==> src/rtl/mindu_pkg.sv <==
// Shared types and the seven-segment code table for the mindu scan driver.
package mindu_pkg;

    typedef enum logic [1:0] {
        IDLE,
        CONV,
        DONE
    } state_t;

    localparam logic [6:0] SEG_BLANK = 7'h7F;

    // Active-low segment code, [0]=A ... [6]=G; anything that is not BCD shows blank.
    function automatic logic [6:0] seg_of(input logic [3:0] digit);
        case (digit)
            4'd0:    return 7'h40;
            4'd1:    return 7'h79;
            4'd2:    return 7'h24;
            4'd3:    return 7'h30;
            4'd4:    return 7'h19;
            4'd5:    return 7'h12;
            4'd6:    return 7'h02;
            4'd7:    return 7'h78;
            4'd8:    return 7'h00;
            4'd9:    return 7'h10;
            default: return SEG_BLANK;
        endcase
    endfunction

endpackage

==> src/rtl/mindu_bin2bcd.sv <==
// Sequential double-dabble converter: one shift-add-3 step per clock.
// start loads the operand; done is high in the cycle whose closing edge performs
// the final step, so bcd holds the finished result from the following cycle on.
module mindu_bin2bcd
    import mindu_pkg::*;
#(
    parameter int BIN_W      = 14,
    parameter int NUM_DIGITS = 4
) (
    input  logic                    clk,
    input  logic                    reset,
    input  logic                    start,
    input  logic [BIN_W-1:0]        bin,
    output logic                    done,
    output logic [4*NUM_DIGITS-1:0] bcd
);

    localparam int CNT_W = $clog2(BIN_W + 1);

    logic [CNT_W-1:0]        steps_left;
    logic [BIN_W-1:0]        shreg;
    logic [4*NUM_DIGITS-1:0] adj;

    // Add 3 to every BCD digit that would overflow past 9 after the next shift.
    always_comb begin
        adj = bcd;
        for (int i = 0; i < NUM_DIGITS; i++) begin
            if (bcd[4*i +: 4] >= 4'd5) begin
                adj[4*i +: 4] = bcd[4*i +: 4] + 4'd3;
            end
        end
    end

    // Operand load on start, then shift the adjusted digits and operand left once per cycle.
    always_ff @(posedge clk or posedge reset) begin
        if (reset) begin
            steps_left <= '0;
            shreg      <= '0;
            bcd        <= '0;
        end else if (start) begin
            steps_left <= CNT_W'(BIN_W);
            shreg      <= bin;
            bcd        <= '0;
        end else if (steps_left != '0) begin
            {bcd, shreg} <= {adj, shreg} << 1;
            steps_left   <= steps_left - 1'b1;
        end
    end

    assign done = (steps_left == CNT_W'(1));

endmodule

==> src/rtl/mindu_scan_driver.sv <==
// Multi-digit time-multiplexed decimal display driver (common-anode, active-low).
// Build option: define MINDU_LZ_BLANK_EN to blank leading zeros (digit 0 always shown).
//
//  state | meaning
//  IDLE  | display shows committed value, load_ready=1
//  CONV  | BIN_W double-dabble steps in flight, old value still displayed
//  DONE  | one cycle, commit digits/overflow/valid to the display registers
module mindu_scan_driver
    import mindu_pkg::*;
#(
    parameter int NUM_DIGITS  = 4,
    parameter int BIN_W       = 14,
    parameter int REFRESH_DIV = 1000
) (
    input  logic                  clk,
    input  logic                  reset,
    input  logic                  load_valid,
    output logic                  load_ready,
    input  logic [BIN_W-1:0]      bin_num,
    output logic                  busy,
    output logic [6:0]            Segments,
    output logic [NUM_DIGITS-1:0] Anodes
);

    localparam int unsigned LIMIT = 10 ** NUM_DIGITS;
    localparam int IDX_W = (NUM_DIGITS > 1) ? $clog2(NUM_DIGITS) : 1;
    localparam int REF_W = $clog2(REFRESH_DIV);

    state_t                  state, state_next;
    logic                    accept;
    logic                    conv_done;
    logic                    ovf_q;
    logic [4*NUM_DIGITS-1:0] bcd;
    logic [4*NUM_DIGITS-1:0] disp_bcd;
    logic                    disp_ovf;
    logic                    disp_valid;
    logic [REF_W-1:0]        refresh_cnt;
    logic [IDX_W-1:0]        digit_idx;
    logic [NUM_DIGITS-1:0]   lz_blank;
    logic                    digit_blank;

    mindu_bin2bcd #(
        .BIN_W      (BIN_W),
        .NUM_DIGITS (NUM_DIGITS)
    ) u_bin2bcd (
        .clk   (clk),
        .reset (reset),
        .start (accept),
        .bin   (bin_num),
        .done  (conv_done),
        .bcd   (bcd)
    );

    // Handshake FSM state register.
    always_ff @(posedge clk or posedge reset) begin
        if (reset) state <= IDLE;
        else       state <= state_next;
    end

    // Next state and handshake outputs; loads outside IDLE are simply dropped.
    always_comb begin
        state_next = state;
        load_ready = 1'b0;
        busy       = 1'b0;
        accept     = 1'b0;
        case (state)
            IDLE: begin
                load_ready = 1'b1;
                if (load_valid) begin
                    accept     = 1'b1;
                    state_next = CONV;
                end
            end
            CONV: begin
                busy = 1'b1;
                if (conv_done) state_next = DONE;
            end
            DONE: begin
                busy       = 1'b1;
                state_next = IDLE;
            end
            default: state_next = IDLE;
        endcase
    end

    // Range check at accept time; the converter only holds NUM_DIGITS digits.
    always_ff @(posedge clk or posedge reset) begin
        if (reset)       ovf_q <= 1'b0;
        else if (accept) ovf_q <= ({1'b0, bin_num} >= (BIN_W+1)'(LIMIT));
    end

    // Display registers change only in DONE, so the old value stays up during conversion.
    always_ff @(posedge clk or posedge reset) begin
        if (reset) begin
            disp_bcd   <= '0;
            disp_ovf   <= 1'b0;
            disp_valid <= 1'b0;
        end else if (state == DONE) begin
            disp_bcd   <= bcd;
            disp_ovf   <= ovf_q;
            disp_valid <= 1'b1;
        end
    end

    // Refresh timer; each wrap moves the scan to the next digit.
    always_ff @(posedge clk or posedge reset) begin
        if (reset) begin
            refresh_cnt <= '0;
            digit_idx   <= '0;
        end else if (refresh_cnt == REF_W'(REFRESH_DIV - 1)) begin
            refresh_cnt <= '0;
            if (digit_idx == IDX_W'(NUM_DIGITS - 1)) digit_idx <= '0;
            else                                     digit_idx <= digit_idx + 1'b1;
        end else begin
            refresh_cnt <= refresh_cnt + 1'b1;
        end
    end

`ifdef MINDU_LZ_BLANK_EN
    // A digit is a leading zero when it and every digit above it are zero.
    always_comb begin
        logic seen_nonzero;
        seen_nonzero = 1'b0;
        lz_blank     = '0;
        for (int i = NUM_DIGITS - 1; i >= 1; i--) begin
            seen_nonzero = seen_nonzero | (disp_bcd[4*i +: 4] != 4'd0);
            lz_blank[i]  = ~seen_nonzero;
        end
    end
`else
    assign lz_blank = '0;
`endif

    assign digit_blank = ~disp_valid | disp_ovf | lz_blank[digit_idx];

    // Registered pin drivers so segments and anode switch on the same edge.
    always_ff @(posedge clk or posedge reset) begin
        if (reset) begin
            Segments <= SEG_BLANK;
            Anodes   <= '1;
        end else begin
            Segments <= digit_blank ? SEG_BLANK : seg_of(disp_bcd[4*digit_idx +: 4]);
            Anodes   <= ~(NUM_DIGITS'(1) << digit_idx);
        end
    end

endmodule
==> config.mk <==
export PLATFORM = asap7
export DESIGN_NAME = mindu_scan_driver
export DESIGN_NICKNAME = d
export VERILOG_FILES = /design/src/rtl/mindu_pkg.sv /design/src/rtl/mindu_bin2bcd.sv /design/src/rtl/mindu_scan_driver.sv
export SDC_FILE = /design/constraint.sdc
export NUM_CORES = 1
export LEC_CHECK = 0
export ABC_AREA = 1
export BUFFER_PORTS_ARGS = -buffer_cell BUFx3_ASAP7_75t_R
export CORE_MARGIN = 3
export CORE_UTILIZATION = 60
export CORNER = TC
export DETAILED_ROUTE_END_ITERATION = 6
export PLACE_DENSITY = 0.81
export SETUP_SLACK_MARGIN = 2.0
export SLEW_MARGIN = 20
export SYNTH_ARGS = -nofsm -noshare
export SYNTH_HDL_FRONTEND = slang
export SYNTH_SLANG_ARGS = --single-unit
==> constraint.sdc <==
# times in ps, capacitances in fF
create_clock -name clk -period 610 [get_ports clk]
set_input_delay 122 -clock clk [delete_from_list [all_inputs] [get_ports clk]]
set_output_delay 122 -clock clk [all_outputs]
set_load 10 [all_outputs]
==> asap7_excerpts/config.mk <==
# Some lines of asap7/config.mk
# The design's config.mk overrides what is set with ?=.
export DONT_USE_CELLS          = *x1p*_ASAP7* *xp*_ASAP7*
export DONT_USE_CELLS          += SDF* ICG*
export PLACE_DENSITY ?= 0.60
export MIN_ROUTING_LAYER       ?= M2
export MIN_CLK_ROUTING_LAYER   ?= M4
export MAX_ROUTING_LAYER       ?= M7
==> asap7_excerpts/tech.lef <==
# Some lines of asap7/lef/asap7_tech_1x_201209.lef
LAYER M2
  TYPE ROUTING ;
  DIRECTION HORIZONTAL ;
  WIDTH 0.018 ;
  PITCH 0.045 0.036 ;
END M2
LAYER M3
  TYPE ROUTING ;
  DIRECTION VERTICAL ;
  PITCH 0.036 ;
  WIDTH 0.018 ;
END M3
LAYER M4
  TYPE ROUTING ;
  DIRECTION HORIZONTAL ;
  PITCH 0.048 ;
  WIDTH 0.024 ;
END M4
LAYER M5
  TYPE ROUTING ;
  DIRECTION VERTICAL ;
  PITCH 0.048 ;
  WIDTH 0.024 ;
END M5
LAYER M6
  TYPE ROUTING ;
  DIRECTION HORIZONTAL ;
  PITCH 0.064 ;
  WIDTH 0.032 ;
END M6
LAYER M7
  TYPE ROUTING ;
  DIRECTION VERTICAL ;
  PITCH 0.064 ;
  WIDTH 0.032 ;
  TYPE ROUTING ;
  DIRECTION VERTICAL ;
END M7
# Some lines of asap7/lef/asap7sc7p5t_28_R_1x_220121a.lef
SITE asap7sc7p5t
  CLASS CORE ;
  SIZE 0.054 BY 0.270 ;
END asap7sc7p5t
==> asap7_excerpts/setRC.tcl <==
# Some lines of asap7/setRC.tcl
# kohm/um and fF/um, for estimates until the routed wires are extracted.
set_layer_rc -layer M2 -resistance 4.62311E-02 -capacitance 1.84542E-01
set_layer_rc -layer M3 -resistance 3.63251E-02 -capacitance 1.53955E-01
set_layer_rc -layer M4 -resistance 2.03083E-02 -capacitance 1.89434E-01
set_layer_rc -layer M5 -resistance 1.93005E-02 -capacitance 1.71593E-01
set_layer_rc -layer M6 -resistance 1.18619E-02 -capacitance 1.76146E-01
set_layer_rc -layer M7 -resistance 1.25311E-02 -capacitance 1.47030E-01
set_wire_rc -signal -resistance 3.23151E-02 -capacitance 1.73323E-01
set_wire_rc -clock -resistance 5.13971E-02 -capacitance 1.44549E-01
==> asap7_excerpts/cells.lib <==
/* An excerpt, not the whole library; the values are those that the flow read. Cells: for some kinds
   of gate, the type with the most total area after synthesis (run 1). It also covers part of the
   worst setup path after synthesis (run 1). Delay tables are given for some arcs of that path, cut
   to the rows and columns near its slews and loads. Units and nominal conditions, the same in each
   file, are given once. Everything else is left out. */
/* asap7/lib/NLDM/asap7sc7p5t_INVBUF_RVT_TT_nldm_220122.lib.gz */
library (asap7sc7p5t_INVBUF_RVT_TT_nldm_211120) {
  delay_model : table_lookup;
  capacitive_load_unit (1,ff);
  leakage_power_unit : "1pW";
  time_unit : "1ps";
  voltage_unit : "1V";
  nom_temperature : 25;
  nom_voltage : 0.7;
  operating_conditions (PVT_0P7V_25C) {
    process : 1;
    temperature : 25;
    voltage : 0.7;
  }
  lu_table_template (delay_template_7x7_x1) {
    variable_1 : input_net_transition;
    variable_2 : total_output_net_capacitance;
  }
  cell (BUFx2_ASAP7_75t_R) {
    area : 0.0729;
    pin (Y) {
      direction : output;
      function : "A";
      timing () {
        related_pin : "A";
        timing_sense : positive_unate;
        timing_type : combinational;
        cell_fall (delay_template_7x7_x1) {
          index_1 ("20, 40, 80");
          index_2 ("5.76, 11.52");
          values ( \
            "32.0155, 41.7962", \
            "38.7057, 48.4234", \
            "48.1008, 57.9234" \
          );
        }
      }
    }
    pin (A) {
      direction : input;
      capacitance : 0.534279;
    }
  }
  cell (INVx1_ASAP7_75t_R) {
    area : 0.04374;
    pin (Y) {
      direction : output;
      function : "!A";
      timing () {
        related_pin : "A";
        timing_sense : negative_unate;
        timing_type : combinational;
        cell_rise (delay_template_7x7_x1) {
          index_1 ("20, 40, 80");
          index_2 ("1.44, 2.88");
          values ( \
            "15.2686, 21.1646", \
            "20.6986, 28.2361", \
            "28.1233, 38.7407" \
          );
        }
      }
    }
    pin (A) {
      direction : input;
      capacitance : 0.619928;
    }
  }
}
/* asap7/lib/NLDM/asap7sc7p5t_OA_RVT_TT_nldm_211120.lib.gz */
library (asap7sc7p5t_OA_RVT_TT_nldm_211120) {
  cell (OAI21x1_ASAP7_75t_R) {
    area : 0.11664;
    leakage_power () {
      value : 140.085;
    }
    pin (Y) {
      direction : output;
      function : "(!A1 * !A2) + (!B)";
    }
    pin (A1) {
      direction : input;
      capacitance : 1.1124;
    }
    pin (A2) {
      direction : input;
      capacitance : 0.952497;
    }
    pin (B) {
      direction : input;
      capacitance : 1.25069;
    }
  }
}
/* asap7/lib/NLDM/asap7sc7p5t_SEQ_RVT_TT_nldm_220123.lib */
library (asap7sc7p5t_SEQ_RVT_TT_nldm_220123) {
  lu_table_template (delay_template_7x7) {
    variable_1 : input_net_transition;
    variable_2 : total_output_net_capacitance;
  }
  cell (DFFASRHQNx1_ASAP7_75t_R) {
    area : 0.37908;
    leakage_power () {
      value : 288.555;
    }
    pin (QN) {
      direction : output;
      function : "IQN";
      timing () {
        related_pin : "CLK";
        timing_sense : non_unate;
        timing_type : rising_edge;
        cell_fall (delay_template_7x7) {
          index_1 ("5, 10, 20");
          index_2 ("0.72, 1.44, 2.88");
          values ( \
            "52.3163, 58.133, 67.2161", \
            "54.0278, 59.8579, 68.9454", \
            "57.3852, 63.2169, 72.3062" \
          );
        }
      }
    }
    pin (CLK) {
      direction : input;
      capacitance : 0.462899;
    }
    pin (D) {
      direction : input;
      capacitance : 0.561679;
    }
    pin (RESETN) {
      direction : input;
      capacitance : 0.73979;
    }
    pin (SETN) {
      direction : input;
      capacitance : 1.07945;
    }
    ff (IQN,IQNN) {
      clear : "!SETN";
      clocked_on : "CLK";
      next_state : "!D";
      preset : "!RESETN";
    }
  }
}
/* asap7/lib/NLDM/asap7sc7p5t_SIMPLE_RVT_TT_nldm_211120.lib.gz */
library (asap7sc7p5t_SIMPLE_RVT_TT_nldm_211120) {
  lu_table_template (delay_template_7x7_x1) {
    variable_1 : input_net_transition;
    variable_2 : total_output_net_capacitance;
  }
  cell (NAND2x1_ASAP7_75t_R) {
    area : 0.08748;
    pin (Y) {
      direction : output;
      function : "(!A) + (!B)";
      timing () {
        related_pin : "A";
        timing_sense : negative_unate;
        timing_type : combinational;
        cell_rise (delay_template_7x7_x1) {
          index_1 ("20, 40");
          index_2 ("5.76, 11.52, 23.04");
          values ( \
            "36.0576, 58.8838, 104.254", \
            "43.7216, 66.2966, 111.945" \
          );
        }
      }
      timing () {
        related_pin : "B";
        timing_sense : negative_unate;
        timing_type : combinational;
        cell_fall (delay_template_7x7_x1) {
          index_1 ("20, 40");
          index_2 ("5.76, 11.52");
          values ( \
            "25.9856, 42.3784", \
            "32.7547, 49.335" \
          );
        }
      }
    }
    pin (A) {
      direction : input;
      capacitance : 0.990183;
    }
    pin (B) {
      direction : input;
      capacitance : 0.990331;
    }
  }
  cell (NOR2x1_ASAP7_75t_R) {
    area : 0.08748;
    leakage_power () {
      value : 82.0628;
    }
    pin (Y) {
      direction : output;
      function : "(!A * !B)";
    }
    pin (A) {
      direction : input;
      capacitance : 1.00136;
    }
    pin (B) {
      direction : input;
      capacitance : 1.01718;
    }
  }
}
* Cells and area after synthesis (run 1), for the excerpt's cell types
** Cells by type
- DFFASRHQNx1 :: number 78, area 29.568 µm²
- NOR2x1 :: number 55, area 4.811 µm²
- OAI21x1 :: number 37, area 4.316 µm²
- NAND2x1 :: number 45, area 3.937 µm²
- INVx1 :: number 75, area 3.280 µm²
- BUFx2 :: number 9, area 0.656 µm²
- types not in the excerpt (23) :: number 135, area 14.857 µm²
- total :: number 434, area 61.426 µm²

* Cell delays on the worst setup path before layout (run 1)
Ideal clock, no wire load.
** Launch
- Kind :: register to output
- Clock arrival at the launching flip-flop :: 0.0 ps
** Arc by arc
- DFFASRHQNx1 :: pins CLK to QN, edge in and out rise to fall, input slew 0.0 ps, fanout 3, output load 1.68 fF, arc delay 57.9 ps, arrival at the output 57.9 ps
- INVx1 :: pins A to Y, edge in and out fall to rise, input slew 29.5 ps, fanout 2, output load 2.01 fF, arc delay 20.5 ps, arrival at the output 78.4 ps
- NAND2x1 :: pins B to Y, edge in and out rise to fall, input slew 24.8 ps, fanout 9, output load 7.69 fF, arc delay 33.1 ps, arrival at the output 111.5 ps
- BUFx2 :: pins A to Y, edge in and out fall to fall, input slew 52.3 ps, fanout 10, output load 6.55 fF, arc delay 42.9 ps, arrival at the output 154.4 ps
- NAND2x1 :: pins A to Y, edge in and out fall to rise, input slew 27.2 ps, fanout 1, output load 10.00 fF, arc delay 55.6 ps, arrival at the output 210.0 ps
** End of the path
- Arrival time :: 210.0 ps
- Required time :: 488.0 ps
- Slack :: 278.0 ps

==> results.cfg, run 1 <==
[routing]
drt_iter0_drc = 138
drc = 0
vias = 3774
ant_nets = 0
viasPerCell = 6.11
wl_um = 991
wl_per_cell_um = 1.60
drt_first_pass_iters = 2

[sta]
setup_viol = 0
rsz0062_at_grt = no
worstMarginPinSlew_ps = 198
fin_crit_ps = 411
fmax_mhz = 2430
slew-limit-headroom = 0.383
report.final.slew_viol_count = 0
finalHoldViolations = 0
period_share = 0.675
setup_tns_ps = 0
fin_worst_skew_ps = 6.54

[floorplanning]
die_y_um = 16.1
start_util = 0.629
die_area_um2 = 260
pin_count = 30
num_rows = 36
die_width_um = 16.1
coreArea_um2 = 97.6

[power_and_ir_drop]
p_switching_w = 0.000268
p_clk_frac = 0.127
p_seq_frac = 0.404
p_int_w = 0.000360
power_leakage_nw = 46.5
switching_share = 0.427
combPwrFrac = 0.469
powerDensity_mw_per_mm2 = 9030
irDropWorstVdd_mv = 3.37

[logic_synthesis]
synth_area_leaders = DFFASRHQNx1 48%, NOR2x1 7.8%, OAI21x1 7.0%
ys_warn_count = 1
ys_types = 29
synth-seq-area-share = 0.481
synth_top_area_cell = DFFASRHQNx1
synth_area_um2 = 61.4
synth_top_area_share = 0.481
syn_avg_cell_area_um2 = 0.142
ys_ff_latch = 78
synthCells = 434

[critical_path]
cp_top_family = buffers and inverters
critPathMaxFanout = 36
cpPeakStageDelay_ps = 72
cp-end-kind = primary output
path_buf_inv = 3
worstPathRequired_ps = 488
crit_slowest_cell = DFFASRHQNx1
cp-start-kind = flip-flop
crit_type = flip-flop to primary output
path_cells = INVx1 > NAND2x1 > BUFx3 > NAND2x1 > BUFx3
critPathArrivalTime_ps = 289

[global_routing]
grtUsagem2 = 0.0989
grt_pass1_vias = 3636
track_usage = 0.0483
grt-ovfl-total = 0
grt_max_degree = 44
top_usage_layer = M3
use_m4 = 0.0243
grt_pass1_wl_um = 1710
use_m3 = 0.0993

[outcome]
status = complete, no violations

[finish]
fillers = 513
fin_nets = 559
area_growth_pct = 13.3
antenna_cells = 0
layout-drive-gt1-share = 0.170
fin_util = 0.713

[clock_network]
clock_latency_ps = 65
cts_hold_buf = 0
post_cts_resized = 0
numCtsBuffers = 9
clockBufferDepth = 2
postCtsSetupRepairBufs = 0
path_clk_slew_ps = 37
cts_max_level = 3
root_buffer = BUFx2
cts_tree = built
clock-sinks = 78

[flow_run]
cap_violations = 0

[placement]
hpwl_um = 777
port_buffers = 29
globalplace.congestion = 0.557

[min_path]
hold_path_class = flip-flop to flip-flop
==> path summary, 6_finish.rpt <==
| check | from | endpoint | slack (ps) | cells past startpoint |
|---|---|---|---|---|
| min in group asynchronous | reset | disp_bcd[14] | 85 | 2 |
| hold reg to reg | u_bin2bcd.shreg[7] | u_bin2bcd.shreg[7] | 54 | 1 |
| hold / removal | u_bin2bcd.shreg[7] | u_bin2bcd.shreg[7] | 54 | 1 |
| max in group asynchronous | reset | u_bin2bcd.shreg[0] | 391 | 3 |
| setup reg to reg | state[0] | u_bin2bcd.bcd[1] | 250 | 6 |
| setup / recovery | state[1] | busy | 199 | 5 |
==> through the flow <==
| stage | hold WS [ps] | instances | area [um2] | worst slack, ps | power (W) |
|---|---|---|---|---|---|
| finish | 53.6 | 618 | 69.6 | 199 | 0.000628 |
| global route | 55.0 | 618 | 69.6 | 181 | 0.000654 |
| CTS | 53.3 | 618 | 69.6 | 190 | 0.000631 |
| detailed placement | 55.9 | 603 | 68.3 | 190 | 0.000554 |
| global placement | 55.8 | 603 | 68.3 | 194 | 0.000549 |
| floorplan | 53.9 | 511 | 64.8 | 173 | 0.000517 |
==> area by class of cell <==
cell class / count / area [um2] / area share
Timing Repair Buffer: 34 / 2.97 / 0.0427
Multi-Input combinational cell: 262 / 26.6 / 0.382
Clock inverter: 3 / 0.233 / 0.00335
Sequential cell: 78 / 29.6 / 0.425
Tie cell: 78 / 3.41 / 0.0490
Tap cell: 72 / 2.10 / 0.0302
Clock buffer: 12 / 1.08 / 0.0155
Inverter: 79 / 3.65 / 0.0524
==> registers in the layout, summed over array words and instances, names as in the netlist <==
| register | flops |
|---|---|
| ovf_q | 1 |
| disp_bcd | 16 |
| disp_ovf | 1 |
| digit_idx | 2 |
| u_bin2bcd.steps_left | 4 |
| refresh_cnt | 10 |
| Segments | 7 |
| u_bin2bcd.bcd | 16 |
| state | 2 |
| disp_valid | 1 |
| Anodes | 4 |
| u_bin2bcd.shreg | 14 |
==> worst reg2reg max path, stage by stage (launching register included) <==
cell,delay (ps)
DFFASRHQNx1,80
AND3x1,26
BUFx3,34
NOR2x1,49
INVx1,78
BUFx3,53
OAI22x1,19
==> cells in the final DEF (no fill, tap or decap), drive strengths merged, types with 4 or more instances in the layout <==
| cell type | netlist | routed |
|---|---|---|
| OA21 | 13 | 13 |
| NOR2 | 58 | 58 |
| OAI21 | 37 | 37 |
| INV | 79 | 82 |
| AO21 | 34 | 34 |
| AND2 | 10 | 10 |
| OAI22 | 5 | 5 |
| AOI21 | 13 | 13 |
| OR3 | 9 | 9 |
| BUF | 14 | 46 |
| AO22 | 4 | 4 |
| AND3 | 10 | 10 |
| OR4 | 5 | 5 |
| TIEHI | 1 | 78 |
| DFFASRHQN | 78 | 78 |
| NAND2 | 47 | 47 |
| XOR2 | 10 | 10 |
==> logic make-up after synthesis <==
| kind of cell | synth area share |
|---|---|
| simple gates | 0.211 |
| compound gates | 0.193 |
| buf+inv | 0.0854 |
| flops | 0.481 |
| xor+xnor | 0.0287 |
| other cells | 0.000712 |
==> power by group through the flow <==
stage	Combinational (W)	Clock (W)	Sequential (W)
floorplan	0.000266	0	0.000251
global placement	0.000291	0	0.000258
detailed placement	0.000295	0	0.000259
CTS	0.000296	0.0000809	0.000254
global route	0.000311	0.0000856	0.000258
finish	0.000294	0.0000796	0.000254
==> layer usage <==
layer	up-vias	routed length (um)
M1	1502	-
M2	2119	362
M3	134	501
M4	19	110
M5	0	17
M6	0	0
M7	-	0
==> synth_stat cells <==
| library cell | instances |
|---|---|
| XOR2x2 | 10 |
| OAI21x1 | 37 |
| INVx8 | 1 |
| TIEHIx1 | 1 |
| AND3x1 | 10 |
| AOI211x1 | 1 |
| BUFx2 | 9 |
| AND4x1 | 1 |
| INVx1 | 75 |
| NAND3x1 | 2 |
| OR4x1 | 5 |
| BUFx3 | 2 |
| AOI22x1 | 2 |
| INVx2 | 2 |
| DFFASRHQNx1 | 78 |
| NAND2x2 | 2 |
| XNOR2x2 | 1 |
| INVx4 | 1 |
| NOR2x1 | 55 |
| AND2x2 | 10 |
| AO22x1 | 4 |
| NOR2x2 | 3 |
| OA21x2 | 13 |
| NAND2x1 | 45 |
| AOI21x1 | 13 |
| OAI22x1 | 5 |
| AO21x1 | 34 |
| BUFx12f | 3 |
| OR3x1 | 9 |
No activity file was read; power rests on OpenSTA's default activity.
==> run 2: changes to the inputs <==
Clock period 610 ps to 390 ps, I/O delays scaled along.
==> run 2 against run 1 <==
Final cell count increased by 0.32%. Count of clock-buffer cells in the layout shrank 1. Hold slack got worse by 33 ps. First-iteration DRC count is 57% lower. Worst setup slack worse by 130 ps. Clock skew rose by 0.67 ps. Total power increased by 57%. Critical path type unchanged.
==> results.cfg, run 2 (synthesis results as in run 1) <==
[finish]
area_growth_pct = 13.8
antenna_cells = 0
fin_util = 0.716
top_regs = disp_bcd (16), u_bin2bcd.bcd (16), u_bin2bcd.shreg (14)
layout-drive-gt1-share = 0.173
layout_common_cells = 78 x DFFASRHQNx1, 78 x TIEHIx1, 74 x INVx1, 55 x NOR2x1, 45 x NAND2x1
fin_area_um2 = 69.9
fin_nets = 562

[power_and_ir_drop]
total_power_w = 0.000988
power_leakage_nw = 47.3
powerDensity_mw_per_mm2 = 14100
irDropWorstVdd_mv = 4.66

[clock_network]
cts_max_level = 3
cts_tree = built
cts_hold_buf = 0
numCtsBuffers = 9
clock-sinks = 78
post_cts_resized = 0
root_buffer = BUFx2
path_clk_slew_ps = 39
clockBufferDepth = 2
clock_latency_ps = 66
postCtsSetupRepairBufs = 0

[global_routing]
grt-ovfl-total = 0
grt_pass1_wl_um = 1680
track_usage = 0.0476
grt_pass1_vias = 3706
grt_max_degree = 66

[sta]
fin_worst_skew_ps = 7.21
fin_crit_ps = 317
period_share = 0.814
setup_viol = 0
holdWs_ps = 20.3
worstMarginPinSlew_ps = 140
slew-limit-headroom = 0.561
rsz0062_at_grt = no
setup_tns_ps = 0
fmax_mhz = 3150
report.final.slew_viol_count = 0
finalHoldViolations = 0

[critical_path]
critPathMaxFanout = 3
cp_top_family = buffers and inverters
cp-end-kind = primary output
path_buf_inv = 3
worstPathRequired_ps = 312
crit_path_frequent_cell = INVx1
crit_type = flip-flop to primary output
cpPeakStageDelay_ps = 71
reg2reg_depth = 8
path_depth = 5
cp-start-kind = flip-flop
path_cells = INVx1 > NOR2x1 > INVx1 > NAND2x1 > BUFx3
critPathArrivalTime_ps = 239
crit_slowest_cell = DFFASRHQNx1

[routing]
wl_um = 984
highest_layer = M5
viasPerCell = 6.15
wl_m4_um = 107
drt_first_pass_iters = 3
vias = 3814
wl_m3_um = 499
drc = 0
drt-m2-wl_um = 363
ant_nets = 0
drt_iter0_drc = 60
wl_per_cell_um = 1.59

[floorplanning]
start_util = 0.629
pin_count = 30
die_y_um = 16.1
die_width_um = 16.1
die_area_um2 = 260
coreArea_um2 = 97.6
num_rows = 36

[placement]
hpwl_um = 763
globalplace.congestion = 0.535
dpl_cell_area_um2 = 68.6
port_buffers = 29

[min_path]
hold_path_class = input port to async pin

[outcome]
status = complete, no violations

[flow_run]
cap_violations = 0
-- run 2: cell types whose count changed in the layout (fill, tap and decap cells not counted) --
cell | previous run | this run
BUFx10 | 0 | 1
BUFx6f | 0 | 2
BUFx2 | 10 | 9
BUFx8 | 2 | 1
BUFx3 | 34 | 35
-- run 2: path summary, 6_finish.rpt --
| path | from | slack, ps | endpoint |
|---|---|---|---|
| hold reg to reg | u_bin2bcd.shreg[7] | 54 | u_bin2bcd.shreg[7] |
| hold / removal | reset | 20 | disp_valid |
| setup reg to reg | digit_idx[1] | 88 | Segments[4] |
| setup / recovery | state[1] | 73 | busy |
| max in group asynchronous | reset | 258 | u_bin2bcd.shreg[6] |
| min in group clk | bin_num[11] | 25 | ovf_q |
-- run 2: area by class of cell --
cell class	instances	area (um2)
tie cells	78	3.41
flip-flops and latches	78	29.6
repair buffers	37	3.35
multi-input cells	262	26.6
clock inverters	3	0.233
well taps	72	2.10
clock buffers	11	1.04
fillers	522	27.7
inverters	79	3.65
-- run 2: per-layer routing --
metal,track usage,vias up
M2,0.0994,2133
M1,-,1507
M5,0.00952,0
M4,0.0247,15
M3,0.0974,159
M7,0,-
M6,0,0
-- run 2: power by group --
group	internal, W	switching (W)	leakage (nW)	total, W
combinational	0.000199	0.000266	32.9	0.000466
clock	0.0000458	0.0000805	1.42	0.000126
sequential	0.000320	0.0000755	13.0	0.000396
total	0.000565	0.000422	47.3	0.000988
-- run 2: per-stage QoR --
step                cells  setup slack (ps)
finish                620              72.6
global route          620              59.5
detailed placement    606              90.2
global placement      606              94.0
floorplan             511               102
CTS                   620              71.6
